## src/rtl/gen_reg_file_sb_pkg.sv

```systemverilog
// gen_reg_pkg: shared state encoding and default sizing for the scoreboarded register file.
package gen_reg_pkg;
  typedef enum logic {CLEAR, RUN} state_e;
  localparam int DEF_NUM_REG = 16;
  localparam int DEF_D_WIDTH = 34;
  localparam int DEF_NUM_RD  = 3;
endpackage

```

## src/rtl/gen_reg_file_sb_if.sv

```systemverilog
// gen_reg_file_sb_if: register-file access bundle.
//   master (decode/writeback side) drives clr_req_i, wen_i, wa_i, wd_i, ra_i, claim_i, claim_a_i
//   slave  (register file) drives ready_o, rd_o, rd_pend_o, pending_o
interface gen_reg_file_sb_if #(
  parameter int NUM_REG   = 16,
  parameter int SEL_WIDTH = $clog2(NUM_REG),
  parameter int D_WIDTH   = 34,
  parameter int NUM_RD    = 3
);
  logic                        clr_req_i;
  logic                        ready_o;
  logic                        wen_i;
  logic [SEL_WIDTH-1:0]        wa_i;
  logic [D_WIDTH-1:0]          wd_i;
  logic [NUM_RD*SEL_WIDTH-1:0] ra_i;
  logic [NUM_RD*D_WIDTH-1:0]   rd_o;
  logic [NUM_RD-1:0]           rd_pend_o;
  logic                        claim_i;
  logic [SEL_WIDTH-1:0]        claim_a_i;
  logic [NUM_REG-1:0]          pending_o;
  modport master (
    output clr_req_i, wen_i, wa_i, wd_i, ra_i, claim_i, claim_a_i,
    input  ready_o, rd_o, rd_pend_o, pending_o
  );
  modport slave (
    input  clr_req_i, wen_i, wa_i, wd_i, ra_i, claim_i, claim_a_i,
    output ready_o, rd_o, rd_pend_o, pending_o
  );
endinterface

```

## src/rtl/gen_reg_file_sb_scoreboard.sv

```systemverilog
// reg_scoreboard: per-register pending-write bitmap.
//   en_i      : traffic accepted this cycle (RUN and no clear request)
//   flush_i   : drop every outstanding claim at this edge
//   wen_i/wa_i: writeback retires the claim on wa_i
//   claim_i/claim_a_i: decode marks claim_a_i as awaiting writeback
//   pending_o : bitmap, bit r = register r has an outstanding claim
module reg_scoreboard #(
  parameter int NUM_REG   = 16,
  parameter int SEL_WIDTH = $clog2(NUM_REG),
  parameter int ZERO_REG  = 1
) (
  input  logic                 clk,
  input  logic                 rst_n,
  input  logic                 en_i,
  input  logic                 flush_i,
  input  logic                 wen_i,
  input  logic [SEL_WIDTH-1:0] wa_i,
  input  logic                 claim_i,
  input  logic [SEL_WIDTH-1:0] claim_a_i,
  output logic [NUM_REG-1:0]   pending_o
);
  logic [NUM_REG-1:0] pending_q, pending_d;
  // Claim is applied after the retire so a same-cycle claim of the written register wins.
  always_comb begin
    pending_d = pending_q;
    if (flush_i) pending_d = '0;
    else if (en_i) begin
      if (wen_i) pending_d[wa_i] = 1'b0;
      if (claim_i) pending_d[claim_a_i] = 1'b1;
    end
    if (ZERO_REG != 0) pending_d[0] = 1'b0;
  end
  always_ff @(posedge clk or negedge rst_n)
    if (!rst_n) pending_q <= '0;
    else pending_q <= pending_d;
  assign pending_o = pending_q;
endmodule

```

## src/rtl/gen_reg_file_sb.sv

```systemverilog
// gen_reg_file_sb: multi-port register file with zero register, write bypass, claim scoreboard and clear sweep.
//   clk, rst_n : clock and asynchronous active-low reset
//   bus        : slave side of gen_reg_file_sb_if (write, reads, claims, clear request, status)
module gen_reg_file_sb
  import gen_reg_pkg::*;
#(
  parameter int NUM_REG   = DEF_NUM_REG,
  parameter int SEL_WIDTH = $clog2(NUM_REG),
  parameter int D_WIDTH   = DEF_D_WIDTH,
  parameter int NUM_RD    = DEF_NUM_RD,
  parameter int ZERO_REG  = 1,
  parameter int BYPASS    = 1
) (
  input logic              clk,
  input logic              rst_n,
  gen_reg_file_sb_if.slave bus
);
  state_e               state_q, state_d;
  logic [SEL_WIDTH-1:0] cnt_q, cnt_d;
  logic [D_WIDTH-1:0]   mem_q [NUM_REG];
  logic [NUM_REG-1:0]   pending;
  logic                 ready, accept, wr_en;
  assign ready       = state_q == RUN;
  assign accept      = ready && !bus.clr_req_i;
  assign wr_en       = accept && bus.wen_i && !(ZERO_REG != 0 && bus.wa_i == '0);
  assign bus.ready_o = ready;
  always_comb begin
    state_d = state_q;
    cnt_d   = cnt_q;
    if (state_q == CLEAR) begin
      cnt_d   = cnt_q + 1'b1;
      state_d = cnt_q == SEL_WIDTH'(NUM_REG - 1) ? RUN : CLEAR;
    end else if (bus.clr_req_i) begin
      cnt_d   = '0;
      state_d = CLEAR;
    end
  end
  always_ff @(posedge clk or negedge rst_n)
    if (!rst_n) begin
      state_q <= CLEAR;
      cnt_q   <= '0;
    end else begin
      state_q <= state_d;
      cnt_q   <= cnt_d;
    end
  // Storage has no reset; the sweep zeroes one entry per cycle while not in RUN.
  always_ff @(posedge clk)
    if (!ready) mem_q[cnt_q] <= '0;
    else if (wr_en) mem_q[bus.wa_i] <= bus.wd_i;
  reg_scoreboard #(
    .NUM_REG  (NUM_REG),
    .SEL_WIDTH(SEL_WIDTH),
    .ZERO_REG (ZERO_REG)
  ) u_sb (
    .clk      (clk),
    .rst_n    (rst_n),
    .en_i     (accept),
    .flush_i  (ready && bus.clr_req_i),
    .wen_i    (bus.wen_i),
    .wa_i     (bus.wa_i),
    .claim_i  (bus.claim_i),
    .claim_a_i(bus.claim_a_i),
    .pending_o(pending)
  );
  assign bus.pending_o = pending;
  for (genvar k = 0; k < NUM_RD; k++) begin : g_rd
    logic [SEL_WIDTH-1:0] ra;
    logic                 zr, byp;
    assign ra  = bus.ra_i[k*SEL_WIDTH +: SEL_WIDTH];
    assign zr  = ZERO_REG != 0 && ra == '0;
    // A forwarded write satisfies the claim, so the port sees it as not pending.
    assign byp = BYPASS != 0 && ready && bus.wen_i && bus.wa_i == ra && !zr;
    assign bus.rd_o[k*D_WIDTH +: D_WIDTH] = (!ready || zr) ? '0 : byp ? bus.wd_i : mem_q[ra];
    assign bus.rd_pend_o[k] = ready && !byp && pending[ra];
  end
endmodule

```

## src/flat_wrapper.sv

```systemverilog
// flat-port wrapper written by rule: the top's interface ports become plain ports
module gen_reg_file_sb_flat import gen_reg_pkg::*;
#(
  parameter int NUM_REG   = DEF_NUM_REG,
  parameter int SEL_WIDTH = $clog2(NUM_REG),
  parameter int D_WIDTH   = DEF_D_WIDTH,
  parameter int NUM_RD    = DEF_NUM_RD,
  parameter int ZERO_REG  = 1,
  parameter int BYPASS    = 1
)
  (clk, rst_n, bus_clr_req_i, bus_wen_i, bus_wa_i, bus_wd_i, bus_ra_i, bus_claim_i, bus_claim_a_i, bus_ready_o, bus_rd_o, bus_rd_pend_o, bus_pending_o);
  gen_reg_file_sb_if #(.NUM_REG(NUM_REG), .SEL_WIDTH(SEL_WIDTH), .D_WIDTH(D_WIDTH), .NUM_RD(NUM_RD)) bus_i ();
  input logic clk;
  input logic rst_n;
  input wire logic [$bits(bus_i.clr_req_i)-1:0] bus_clr_req_i;
  input wire logic [$bits(bus_i.wen_i)-1:0] bus_wen_i;
  input wire logic [$bits(bus_i.wa_i)-1:0] bus_wa_i;
  input wire logic [$bits(bus_i.wd_i)-1:0] bus_wd_i;
  input wire logic [$bits(bus_i.ra_i)-1:0] bus_ra_i;
  input wire logic [$bits(bus_i.claim_i)-1:0] bus_claim_i;
  input wire logic [$bits(bus_i.claim_a_i)-1:0] bus_claim_a_i;
  output wire logic [$bits(bus_i.ready_o)-1:0] bus_ready_o;
  output wire logic [$bits(bus_i.rd_o)-1:0] bus_rd_o;
  output wire logic [$bits(bus_i.rd_pend_o)-1:0] bus_rd_pend_o;
  output wire logic [$bits(bus_i.pending_o)-1:0] bus_pending_o;
  assign bus_i.clr_req_i = bus_clr_req_i;
  assign bus_i.wen_i = bus_wen_i;
  assign bus_i.wa_i = bus_wa_i;
  assign bus_i.wd_i = bus_wd_i;
  assign bus_i.ra_i = bus_ra_i;
  assign bus_i.claim_i = bus_claim_i;
  assign bus_i.claim_a_i = bus_claim_a_i;
  assign bus_ready_o = bus_i.ready_o;
  assign bus_rd_o = bus_i.rd_o;
  assign bus_rd_pend_o = bus_i.rd_pend_o;
  assign bus_pending_o = bus_i.pending_o;
  gen_reg_file_sb #(.NUM_REG(NUM_REG), .SEL_WIDTH(SEL_WIDTH), .D_WIDTH(D_WIDTH), .NUM_RD(NUM_RD), .ZERO_REG(ZERO_REG), .BYPASS(BYPASS)) u_core (.clk(clk), .rst_n(rst_n), .bus(bus_i));
endmodule
```

## config.mk

```make
export PLATFORM = asap7
export DESIGN_NAME = gen_reg_file_sb_flat
export DESIGN_NICKNAME = d
export VERILOG_FILES = /design/src/rtl/gen_reg_file_sb_pkg.sv /design/src/rtl/gen_reg_file_sb_if.sv /design/src/rtl/gen_reg_file_sb_scoreboard.sv /design/src/rtl/gen_reg_file_sb.sv /design/src/flat_wrapper.sv
export SDC_FILE = /design/constraint.sdc
export NUM_CORES = 1
export LEC_CHECK = 0
export ABC_AREA = 1
export BUFFER_PORTS_ARGS = -buffer_cell BUFx4_ASAP7_75t_R
export CAP_MARGIN = 20
export CORE_AREA = 2.5 2.5 48.4 48.6
export CORNER = TC
export CTS_CLUSTER_SIZE = 10
export DETAILED_ROUTE_END_ITERATION = 7
export DIE_AREA = 0 0 50.9 51.1
export GPL_ROUTABILITY_DRIVEN = 0
export HOLD_SLACK_MARGIN = 6.0
export SLEW_MARGIN = 40
export SYNTH_ARGS = -nofsm -noshare
export SYNTH_HDL_FRONTEND = slang
export SYNTH_HIERARCHICAL = 1
export SYNTH_MINIMUM_KEEP_SIZE = 0
export SYNTH_SLANG_ARGS = --single-unit
```

## constraint.sdc

```tcl
# times in ps, capacitances in fF
create_clock -name clk -period 760 [get_ports clk]
set_input_delay 76 -clock clk [delete_from_list [all_inputs] [get_ports clk]]
set_output_delay 76 -clock clk [all_outputs]
set_load 3 [all_outputs]
```

Word-level counts from Yosys, hierarchy flattened
Memory sizes are Yosys's and may differ from the RTL's.
Cells that the tools add are included.
{"block": "totals", "ff_bits": 20, "ram_bits": 544, "inputBits": 59, "wordCells": 91, "n_memories": 1}
{"block": "classes", "n_addsub": 1, "n_lt_le_gt_ge": 7, "eq_ne": 5, "n_mux": 34, "bitwise": 3, "reduce_logical": 37}
{"memory": "u_core.mem_q", "words": 16, "width": 34, "read_ports": 3, "rd_clocked_by_memory_dff": 0, "write_ports": 1, "line_no": "gen_reg_file_sb.sv:20", "source": "logic [D_WIDTH-1:0] mem_q [NUM_REG];"}
{"op": "$mux W34", "n": 7}
{"op": "$mux W16", "n": 6}
{"op": "$reduce_or A34 Y1", "n": 1}
{"op": "$lt A4 B5 Y1 const B", "n": 5}
{"op": "$logic_and A1 B1 Y1", "n": 19}
{"op": "$and A16 B16 Y16", "n": 1}
{"op": "$logic_not A4 Y1", "n": 4}
{"op": "$not A16 Y16", "n": 1}
{"op": "$or A16 B16 Y16", "n": 1}
{"op": "$mux W1", "n": 13}
{"op": "$bmux W1 S4", "n": 3}
{"op": "$eq A4 B4 Y1", "n": 3}
{"op": "$mux W4", "n": 3}
{"op": "$logic_not A1 Y1", "n": 9}
{"op": "$demux W1 S4", "n": 2}
{"op": "$ge A4 B1 Y1 const B", "n": 2}
{"op": "$add A4 B1 Y4 const B", "n": 1}
{"op": "$eq A4 B4 Y1 const B", "n": 1}
{"op": "$logic_or A1 B1 Y1", "n": 3}
{"op": "$ne A2 B2 Y1 const B", "n": 1}
{"op": "$reduce_bool A2 Y1", "n": 1}

Depth between registers and ports, before layout
Gate-level depths: netlist of run 1.
{"block": "depth", "word_depth": 13, "ltp_mapped": 12}

Cells and area by module
The synthesis of run 1 kept the hierarchy.
{"mod": "gen_reg_file_sb", "instances": 1, "cells_each": 6103, "area_per_inst_um2": 717.044, "seq_area_each_um2": 160.526}
{"mod": "reg_scoreboard", "instances": 1, "cells_each": 133, "area_per_inst_um2": 16.242, "seq_area_each_um2": 5.686}

Least setup slack after synthesis of run 1
Ideal clock, no wire load.
{"block": "synth_path", "path_kind": "input-to-output", "startpoint": "input bus_ra_i[11]", "endpoint": "output bus_rd_o[70]", "t_arrival_ps": 331.2, "required_ps": 684.0, "setup_slack_ps": 352.8, "stages": 7, "cell_sequence": "BUFx2 NOR2x1 AO21x1 INVx1 NAND3x1 BUFx2 AOI21x1"}
{"block": "synth_via", "elab_chain_cells": 5}
{"item": "from (decl)", "line_no": "flat_wrapper.sv:19", "source": "input wire logic [$bits(bus_i.ra_i)-1:0] bus_ra_i;"}
{"item": "parallel branches: the longest is 4 deep, another holds $mem_v2 Z16 W34"}
{"item": "$mux W34 (*)", "line_no": "gen_reg_file_sb.sv:73", "source": "assign bus.rd_o[k*D_WIDTH +: D_WIDTH] = (!ready || zr) ? '0 : byp ? bus.wd_i : mem_q[ra];"}
{"item": "to (decl)", "line_no": "flat_wrapper.sv:23", "source": "output wire logic [$bits(bus_i.rd_o)-1:0] bus_rd_o;"}
Every way passes the cells marked *.

Worst setup path in the final report of run 1
{"block": "layout_path", "startpoint": "input bus_ra_i[8]", "endpoint": "output bus_rd_o[86]"}
Same word-level chain as after synthesis.

==> impl_metrics.env, run 1 <==
export IMPL_maxSlewViolCount=0
export IMPL_drtIter0Drc=987
export IMPL_fmax_mhz=1587
export IMPL_fin_nets=6201
export IMPL_required_ps=684
export IMPL_die_height_um=51.10
export IMPL_worst_pin_slew_ps=293.1
export IMPL_drive_above_1_share_pct=10.41
export IMPL_ys_types=37
export IMPL_p_clk_share_pct=17.1
export IMPL_crit_path_start_kind="primary input"
export IMPL_maxCapViolations=0
export IMPL_status="complete, no violations"
export IMPL_clockBufferDepth=3
export IMPL_diodes=0
export IMPL_synth_cells=6236
export IMPL_vias_per_cell=8.933
export IMPL_synth_avg_cell_area_um2=0.1176
export IMPL_leakage_uw=0.6317
export IMPL_reg2reg_to="u_core/mem_q[3][25]"
export IMPL_wl_m3_mm=11.61
export IMPL_hold_path_class="primary input to async pin"
export IMPL_finalSetupTns_ps=0
export IMPL_min_period_ps=630.0
export IMPL_hold_viol=0
export IMPL_clkTransAtPathRegs_ps=12
export IMPL_switchingPower_uw=3548
export IMPL_fp_coreArea_um2=2104
export IMPL_start_util_pct=34.85
export IMPL_clk_latency_ps=95
export IMPL_drc=0
export IMPL_fin_ws_ps=130.0
export IMPL_std_cell_rows=170
export IMPL_cell_internal_pwr_uw=3990
export IMPL_r2r_slack_ps=146
export IMPL_seq_power_share_pct=31.6
export IMPL_avgRoutedWirePerCell_um=3.586
export IMPL_track_usage_pct=10.60
export IMPL_port_buffers=179
export IMPL_wl_m4_mm=2.899
export IMPL_end_kind="output port"
export IMPL_critical_path_class="primary input to output port"
export IMPL_fin_crit_sh_pct=82.90
export IMPL_arrival_ps=554
export IMPL_ios=181
export IMPL_htree_num_levels=3
export IMPL_drt_wl_total_mm=23.58
export IMPL_m2Wirelength_mm=8.576
export IMPL_numCtsBuffers=66
export IMPL_netlist_area_um2=733.3
export IMPL_ctsResizeCount=0
export IMPL_die_w_um=50.90
export IMPL_reg2reg_depth=10
export IMPL_cts_root_buf="BUFx16f"
export IMPL_dp_hpwl_mm=14.47
export IMPL_vias=58740
export IMPL_grt_overflow=0
export IMPL_final_antenna_net_count=0
export IMPL_cts_tree="done"
export IMPL_switching_share_pct=47.07
export IMPL_rsz0062_at_grt="false"
export IMPL_setup_viol=0
export IMPL_grt_max_degree=124
export IMPL_ys_seq_elements=564
export IMPL_skew_ps=9.845
export IMPL_critPathMaxFanout=47
export IMPL_power_share_combinational_pct=51.3
export IMPL_die_area_um2=2601
export IMPL_drtPass1Iterations=4
export IMPL_slew_headroom_pct=8.410
export IMPL_grt_pass1_vias=51570
export IMPL_power_density_nw_per_um2=9475
export IMPL_rr_startpoint="u_core/bus.ready_o"
export IMPL_cts_sink_count=564
export IMPL_ys_warn_count=34
export IMPL_yosysSeqAreaShare_pct=22.67
export IMPL_vdd_drop_max_v=0.004662
export IMPL_dpl_worst_slack_ps=162.8
export IMPL_top_layer="M7"
export IMPL_area_delta_synth_final_pct=8.504
export IMPL_grt_pass1_wl_mm=33.80
==> critical path, cell delays in order <==
cell,delay (ps)
BUFx8,25
INVx4,59
BUFx10,57
BUFx24,37
BUFx24,47
AO21x1,42
AOI21x1,15
OAI21x1,13
NAND2x1,19
NOR2x1,20
AOI21x1,18
BUFx4,34
==> metal layers <==
metal,GRT usage [%],up-vias
M4,2.993,368
M7,0.008480,-
M3,21.84,4467
M6,0.01642,2
M5,1.730,4
M2,24.61,33160
M1,-,20740
==> power groups by stage <==
| stage | clock network, uW | logic (uW) | registers [uW] |
|---|---|---|---|
| 6_report | 1290 | 3870 | 2390 |
| 5_1_grt | 1320 | 4030 | 2420 |
| 4_1_cts | 1290 | 3700 | 2380 |
| 3_5_place_dp | 0 | 3690 | 2400 |
| 3_3_place_gp | 0 | 3610 | 2390 |
| 2_1_floorplan | 0 | 3200 | 2320 |
==> cell usage in the layout, fill, tap and decap left out, drive strengths merged, types with 2 or more instances in the layout <==
cell	synthesis	routed
AOI21	1457	1457
AO21	846	846
NOR2	662	662
INV	582	584
BUF	663	554
DFFHQN	544	544
OAI21	536	536
NOR3	511	511
NAND2	272	272
AND3	44	44
OA21	34	34
NAND3	30	30
DFFASRHQN	20	20
TIEHI	2	20
AND2	9	9
OR3	5	5
XNOR2	4	4
XOR2	4	4
AOI211	3	3
CKINVDC	0	3
OA22	2	2
==> worst max path at each step <==
stage                                   from                    to  slack (ps)  depth (start not counted)
final                            bus_ra_i[8]          bus_rd_o[86]         130                         12
after global routing             bus_ra_i[8]          bus_rd_o[86]         126                         12
after CTS                 u_core/bus.ready_o          bus_rd_o[15]         158                          6
after detailed placement  u_core/bus.ready_o  u_core/mem_q[13][10]         163                          8
after global placement    u_core/bus.ready_o   u_core/mem_q[3][17]         143                          9
after floorplan                 bus_ra_i[11]          bus_rd_o[70]         353                          7
==> cells in the mapped netlist, drive strengths merged <==
cell	n	area share, %
AO22	1	0.018
NAND3	30	0.66
DFFHQN	544	22
AOI21	1457	23
AOI211	3	0.072
DFFASRHQN	20	1.0
XOR2	4	0.087
OA21	34	0.47
NAND2	272	3.3
AND3	44	0.52
NOR2	662	7.9
OR3	5	0.060
AND4	1	0.014
NOR3	511	11
AO32	1	0.016
OA22	2	0.040
BUF	663	7.4
TIELO	1	0.0060
INV	582	3.5
AOI22	1	0.020
OA211	1	0.016
AO21	846	10
XNOR2	4	0.087
OAI21	536	8.5
TIEHI	2	0.012
AND2	9	0.11
==> layout make-up <==
type,count,area (um^2)
clock buffer,71,29.28
clock inverter,5,1.443
fill,9878,1309
inverter,582,26.23
multi-input combinational,4424,487.0
sequential,564,166.2
tap,426,12.42
tie,21,0.9185
timing repair buffer,483,72.11
==> sequential cells by signal, summed over array words and instances, names as in the netlist <==
name,flops
u_core/u_sb/pending_o,15
u_core/mem_q,544
u_core/bus.ready_o,1
u_core/cnt_q,4
==> stage by stage <==
step | std cells | hold slack, ps | power (uW) | instance area, um^2 | utilization, %
after floorplan | 6254 | 53.65 | 5526 | 734.1 | -
after global placement | 6348 | 55.04 | 6001 | 730.0 | 34.69
after detailed placement | 6451 | 56.00 | 6091 | 747.5 | 35.52
after CTS | 6529 | 9.309 | 7367 | 778.4 | 36.99
after global routing | 6576 | 22.95 | 7779 | 795.6 | 37.81
final | 6576 | 28.84 | 7539 | 795.6 | 37.81
==> kinds of logic (layout without fill, tap and decap cells) <==
| kind of cell | count (synthesis) | in the layout | share of synthesized area, % |
|---|---|---|---|
| xor+xnor | 8 | 8 | 0.1750 |
| compound gates | 2882 | 2882 | 42.45 |
| other cells | 3 | 21 | 0.01789 |
| flops | 564 | 564 | 22.67 |
| simple gates | 1534 | 1534 | 23.79 |
| buf+inv | 1245 | 1141 | 10.90 |
==> timing repair <==
item	in CTS	in global routing
hold buffers	2	0
setup buffers	0	0
endpoints found under the hold margin	20	0
setup endpoints to repair	0	0
Note: power is estimated with default switching activity, not from simulation.
==> run 2: changes to the inputs <==
Clock period 760 ps to 620 ps, I/O delays scaled along.
==> run 2 against run 1 <==
- flip-flop and latch count unchanged
- die area unchanged
- core utilization decreased by 0.36 points
- non-clock buffer count decreased by 6
- critical endpoint is now bus_rd_o[31]
- wire length increased by 0.66%
- setup slack got worse by 54 ps
- clock skew decreased by 1.4 ps
- final area decreased by 0.95%
==> impl_metrics.env, run 2 (synthesized netlist as in run 1, its figures left out) <==
export IMPL_crit_buf_inv=5
export IMPL_post_route_util_pct=37.45
export IMPL_top_layer="M5"
export IMPL_final_cells=6570
export IMPL_rsz0062_at_grt="false"
export IMPL_start_util_pct=34.85
export IMPL_slowest_stage="INVx4"
export IMPL_status="complete, no violations"
export IMPL_die_area_um2=2601
export IMPL_final_antenna_net_count=0
export IMPL_grt_pass1_wl_mm=33.80
export IMPL_final_common_cell="AOI21x1"
export IMPL_clkTransAtPathRegs_ps=12
export IMPL_ctsResizeCount=0
export IMPL_min_period_ps=544.0
export IMPL_fmax_mhz=1838
export IMPL_critPathMaxFanout=59
export IMPL_clk_latency_ps=94
export IMPL_diodes=0
export IMPL_vias=58850
export IMPL_total_power_uw=9168
export IMPL_avgRoutedWirePerCell_um=3.613
export IMPL_cts_tree="done"
export IMPL_track_usage_pct=10.63
export IMPL_final_cell_mix="1457 x AOI21x1, 846 x AO21x1, 656 x NOR2x1, 568 x INVx1, 544 x DFFHQNx1"
export IMPL_numCtsBuffers=66
export IMPL_fill_cells=9772
export IMPL_critical_path_class="primary input to output port"
export IMPL_drive_above_1_share_pct=10.32
export IMPL_place_area_um2=747.3
export IMPL_port_buffers=179
export IMPL_area_delta_synth_final_pct=7.474
export IMPL_end_kind="output port"
export IMPL_crit_chain="BUFx8 > INVx4 > BUFx10 > BUFx6f > AO21x1 > AOI21x1 > OAI21x1 > NAND2x1 > NOR2x1 > AOI21x1 > BUFx4"
export IMPL_largest_reg_flops=544
export IMPL_slew_headroom_pct=19.55
export IMPL_fp_coreArea_um2=2104
export IMPL_placedCellCount=6462
export IMPL_wl_m3_mm=11.46
export IMPL_cts_root_buf="BUFx16f"
export IMPL_grt_overflow=0
export IMPL_maxCapViolations=0
export IMPL_vdd_drop_max_v=0.007413
export IMPL_skew_ps=8.410
export IMPL_drtPass1Iterations=6
export IMPL_cts_sink_count=564
export IMPL_cpPeakStageDelay_ps=63
export IMPL_leakage_uw=0.6175
export IMPL_required_ps=558
export IMPL_clockBufferDepth=3
export IMPL_fin_crit_sh_pct=87.75
export IMPL_std_cell_rows=170
export IMPL_grt_pass1_vias=51260
export IMPL_critPathMostFrequentCell="AOI21x1"
export IMPL_htree_num_levels=3
export IMPL_worst_pin_slew_ps=257.4
export IMPL_setup_viol=0
export IMPL_maxSlewViolCount=0
export IMPL_drtIter0Drc=877
export IMPL_fin_area_um2=788.1
export IMPL_finalSetupTns_ps=0
export IMPL_drt_wl_total_mm=23.74
export IMPL_cts_setup_buffers=0
export IMPL_die_w_um=50.90
export IMPL_wl_m4_mm=2.894
export IMPL_hold_path_class="primary input to flop"
export IMPL_fin_nets=6195
export IMPL_drc=0
export IMPL_regMostFlops="u_core/mem_q"
export IMPL_die_height_um=51.10
export IMPL_grt_max_degree=127
export IMPL_crit_path_start_kind="primary input"
export IMPL_power_density_nw_per_um2=11630
export IMPL_dp_hpwl_mm=14.55
export IMPL_m2Wirelength_mm=8.708
export IMPL_arrival_ps=482
export IMPL_ios=181
export IMPL_vias_per_cell=8.958
export IMPL_cpLargestDelayFamily="buffers and inverters"
export IMPL_hold_viol=0
==> run 2: cell count changes in the layout (fill, tap and decap cells not counted), moves of 4 or more <==
cell     change
BUFx6f      +25
BUFx24      -12
BUFx10       -8
BUFx3        +8
BUFx4f       -8
BUFx16f      -7
BUFx12       -5
BUFx12f      -4
BUFx2        +4
==> run 2: where the power goes <==
group	leakage, uW	total, uW	switching (uW)	internal (uW)
sequential	0.128	2930	776	2150
combinational	0.441	4680	3080	1600
clock	0.0485	1560	503	1060
==> run 2: metal layers <==
metal / vias up / track usage, %
M6: 0 / 0
M7: - / 0
M3: 4525 / 21.58
M1: 20730 / -
M4: 406 / 2.875
M5: 0 / 2.261
M2: 33190 / 24.69
==> run 2: worst min-delay path: stages <==
cell and delay (ps):
BUFx4 33, NAND3x1 16, OAI21x1 13, NAND2x1 7
==> run 2: repair_timing <==
action,CTS,global route
endpoints found under the setup margin,0,0
hold buffers,6,0
endpoints found under the hold margin,25,0
==> run 2: path summary, 6_finish.rpt <==
check	start	endpoint	slack [ps]	cells past startpoint
worst min register to register	u_core/mem_q[0][10]	u_core/mem_q[0][10]	56	1
worst max register to register	u_core/bus.ready_o	u_core/mem_q[14][18]	128	10
min in group asynchronous	rst_n	u_core/u_sb/pending_o[4]	34	4
worst max-delay path	bus_ra_i[0]	bus_rd_o[31]	76	11
worst min-delay path	bus_wa_i[0]	u_core/u_sb/pending_o[5]	27	4
max in group asynchronous	rst_n	u_core/cnt_q[0]	556	4
==> run 2: layout make-up <==
| class | count | area, um^2 | share of cell area [%] |
|---|---|---|---|
| Timing Repair Buffer | 477 | 64.91 | 8.236 |
| Clock inverter | 6 | 1.531 | 0.1943 |
| Inverter | 582 | 26.23 | 3.328 |
| Sequential cell | 564 | 166.2 | 21.09 |
| Clock buffer | 70 | 28.84 | 3.659 |
| Multi-Input combinational cell | 4424 | 487.0 | 61.80 |
| Tie cell | 21 | 0.9185 | 0.1166 |
| Tap cell | 426 | 12.42 | 1.576 |
==> run 2: metrics by stage <==
step / setup slack (ps) / hold WS [ps]
finish: 75.96 / 27.11
global route: 67.34 / 18.74
CTS: 97.84 / 6.466
detailed placement: 98.70 / 56.02
global placement: 109.2 / 55.00
floorplan: 240.8 / 40.84
==> run 3: changes to the inputs <==
Settings changed: ABC_AREA 1 to unset, CORE_AREA 2.5 2.5 48.4 48.6 to 2.5 2.5 43.5 43.7, DIE_AREA 0 0 50.9 51.1 to 0 0 46 46.2.
==> run 3 against run 2 <==
- maximum frequency down 1.6%
- highest routed layer is now M6
- sequential power down 20%
- clock skew up 3.0 ps
- setup slack worse by 9.0 ps
==> impl_metrics.env, run 3 <==
export IMPL_final_antenna_net_count=0
export IMPL_drtIter0Drc=1679
export IMPL_start_util_pct=34.96
export IMPL_synthAdderAreaFrac_pct=0
export IMPL_port_buffers=179
export IMPL_critPathMaxFanout=64
export IMPL_synth_top_cells_by_count="946 x NAND2x1, 928 x OA211x2, 544 x DFFHQNx1"
export IMPL_maxSlewViolCount=0
export IMPL_finalSetupTns_ps=0
export IMPL_crit_path_start_kind="primary input"
export IMPL_std_cell_rows=151
export IMPL_diodes=0
export IMPL_ys_types=46
export IMPL_skew_ps=11.38
export IMPL_vias=50480
export IMPL_fill_cells=7927
export IMPL_vdd_drop_max_v=0.005376
export IMPL_drive_above_1_share_pct=38.86
export IMPL_placedCellCount=5148
export IMPL_end_kind="output port"
export IMPL_min_period_ps=553.0
export IMPL_reg2reg_to="u_core/mem_q[14][24]"
export IMPL_drc=0
export IMPL_synth_cells=4950
export IMPL_final_cell_mix="946 x NAND2x1, 928 x OA211x2, 544 x DFFHQNx1, 356 x OA21x2, 319 x INVx1"
export IMPL_leakage_uw=0.5771
export IMPL_hold_buffers=14
export IMPL_status="complete, no violations"
export IMPL_yosys_area_share_simple_pct=25.74
export IMPL_ios=181
export IMPL_cpLargestDelayFamily="buffers and inverters"
export IMPL_cts_tree="done"
export IMPL_required_ps=558
export IMPL_netlist_area_um2=583.4
export IMPL_post_route_util_pct=36.85
export IMPL_final_cells=5249
export IMPL_clk_latency_ps=105
export IMPL_dp_hpwl_mm=12.03
export IMPL_htree_num_levels=3
export IMPL_fmax_mhz=1808
export IMPL_synth_avg_cell_area_um2=0.1179
export IMPL_fin_nets=4921
export IMPL_synth_compound_area_share_pct=35.69
export IMPL_rsz0062_at_grt="false"
export IMPL_yosysSeqAreaShare_pct=28.49
export IMPL_synth_ff_type="DFFHQNx1"
export IMPL_fin_area_um2=615.0
export IMPL_crit_chain="BUFx12 > BUFx24 > BUFx10 > OA211x2 > OA33x2 > AO21x1 > OA211x2 > BUFx4"
export IMPL_crit_buf_inv=4
export IMPL_setup_viol=0
export IMPL_place_area_um2=588.9
export IMPL_ctsResizeCount=0
export IMPL_r2r_slack_ps=192
export IMPL_synth_top_cell_area_share_pct=27.19
export IMPL_fp_coreArea_um2=1669
export IMPL_synth_comb_area_leader="compound AO/OA/AOI/OAI gates"
export IMPL_die_w_um=46
export IMPL_largest_reg_flops=544
export IMPL_area_delta_synth_final_pct=5.410
export IMPL_clkTransAtPathRegs_ps=12
export IMPL_grt_max_degree=114
export IMPL_synth_xor_area_share_pct=0.3299
export IMPL_grt_pass1_vias=40790
export IMPL_cts_sink_count=564
export IMPL_yosys_top_cells_area="DFFHQNx1 27%, OA211x2 19%, NAND2x1 14%"
export IMPL_total_power_uw=6019
export IMPL_drtPass1Iterations=5
export IMPL_die_height_um=46.20
export IMPL_vias_per_cell=9.618
export IMPL_clockBufferDepth=3
export IMPL_yosys_cell_count_top_type="NAND2x1"
export IMPL_synth_top_area_cell="DFFHQNx1"
export IMPL_slowest_stage="BUFx10"
export IMPL_ys_seq_elements=564
export IMPL_multiInputGateArea_um2=360.4
export IMPL_cts_root_buf="BUFx8"
export IMPL_regMostFlops="u_core/mem_q"
export IMPL_hold_viol=0
export IMPL_reg2reg_depth=7
export IMPL_critPathMostFrequentCell="OA211x2"
export IMPL_fin_crit_sh_pct=89.20
export IMPL_critical_path_class="primary input to output port"
export IMPL_ys_warn_count=34
export IMPL_avgRoutedWirePerCell_um=3.874
export IMPL_arrival_ps=491
export IMPL_drt_wl_total_mm=20.34
export IMPL_slew_headroom_pct=34.47
export IMPL_cts_setup_buffers=0
export IMPL_die_area_um2=2125
export IMPL_worst_pin_slew_ps=209.7
export IMPL_final_common_cell="NAND2x1"
export IMPL_grt_pass1_wl_mm=27.91
export IMPL_numCtsBuffers=66
export IMPL_grt_overflow=0
export IMPL_cpPeakStageDelay_ps=77
export IMPL_async_flop_share_pct=3.546
export IMPL_rr_startpoint="u_core/bus.ready_o"
export IMPL_seqCellArea_um2=166.2
export IMPL_hold_path_class="primary input to async pin"
export IMPL_track_usage_pct=10.88
export IMPL_power_density_nw_per_um2=9787
export IMPL_maxCapViolations=0
[run 3: cell count changes in the layout (fill, tap and decap cells not counted), sizes merged, moves of 322 or more]
cell / before / now
AOI21: 1457 / 205
OA211: 1 / 928
NAND2: 272 / 972
AO21: 846 / 287
OAI21: 536 / 3
NOR2: 662 / 152
NOR3: 511 / 4
OA21: 34 / 356
[run 3: worst max-delay path by stage]
stage	start	endpoint	slack (ps)	depth (start not counted)
after floorplan	bus_ra_i[6]	bus_rd_o[58]	243	8
after global placement	bus_ra_i[4]	bus_rd_o[66]	116	8
after detailed placement	bus_ra_i[4]	bus_rd_o[66]	116	8
after CTS	u_core/bus.ready_o	bus_rd_o[47]	111	6
after global routing	bus_ra_i[5]	bus_rd_o[54]	88	7
final	bus_ra_i[9]	bus_rd_o[88]	67	8
[run 3: worst reg2reg max path: cells and delay by family, from the launching register on]
family                 cells  stage delay (ps)
AND/OR/NAND/NOR            3              188
AO/OA/AOI/OAI              2               87
buffers and inverters      2               79
flip-flops                 1               58
[run 3: area by class of cell]
cell class | instances | share of cell area [%]
multi-input combinational | 3534 | 58.60
tie | 21 | 0.1494
clock buffer | 70 | 3.317
sequential | 564 | 27.03
inverter | 328 | 2.371
timing repair buffer | 347 | 6.538
tap | 378 | 1.792
clock inverter | 7 | 0.2062
[run 3: logic make-up (layout without fill, tap and decap cells)]
family                 after synthesis  count (layout)
other                                3              21
flip-flops                         564             564
XOR/XNOR                            12              12
AND/OR/NAND/NOR                   1644            1644
AO/OA/AOI/OAI                     1878            1878
buffers and inverters              849             752
[run 3: where the power goes]
group | internal [uW] | switching (uW) | total (uW)
combinational | 1120 | 1380 | 2490
clock | 701 | 484 | 1190
sequential | 1820 | 522 | 2340
[run 3: metrics by stage]
step                      setup WS [ps]  hold WS (ps)
after global placement            115.9         54.52
after floorplan                   242.6         40.84
after CTS                         111.3         10.80
final                             66.98         20.97
after detailed placement          115.7         54.40
after global routing              88.40         13.44
[run 3: metal layers]
| metal | vias to the layer above | GRT usage (%) | routed length, um |
|---|---|---|---|
| M7 | - | 0 | 0 |
| M6 | 0 | 0 | 7 |
| M5 | 4 | 2.021 | 510 |
| M4 | 431 | 3.818 | 2993 |
| M3 | 4541 | 21.21 | 9474 |
| M2 | 27960 | 25.84 | 7350 |
| M1 | 17550 | - | - |
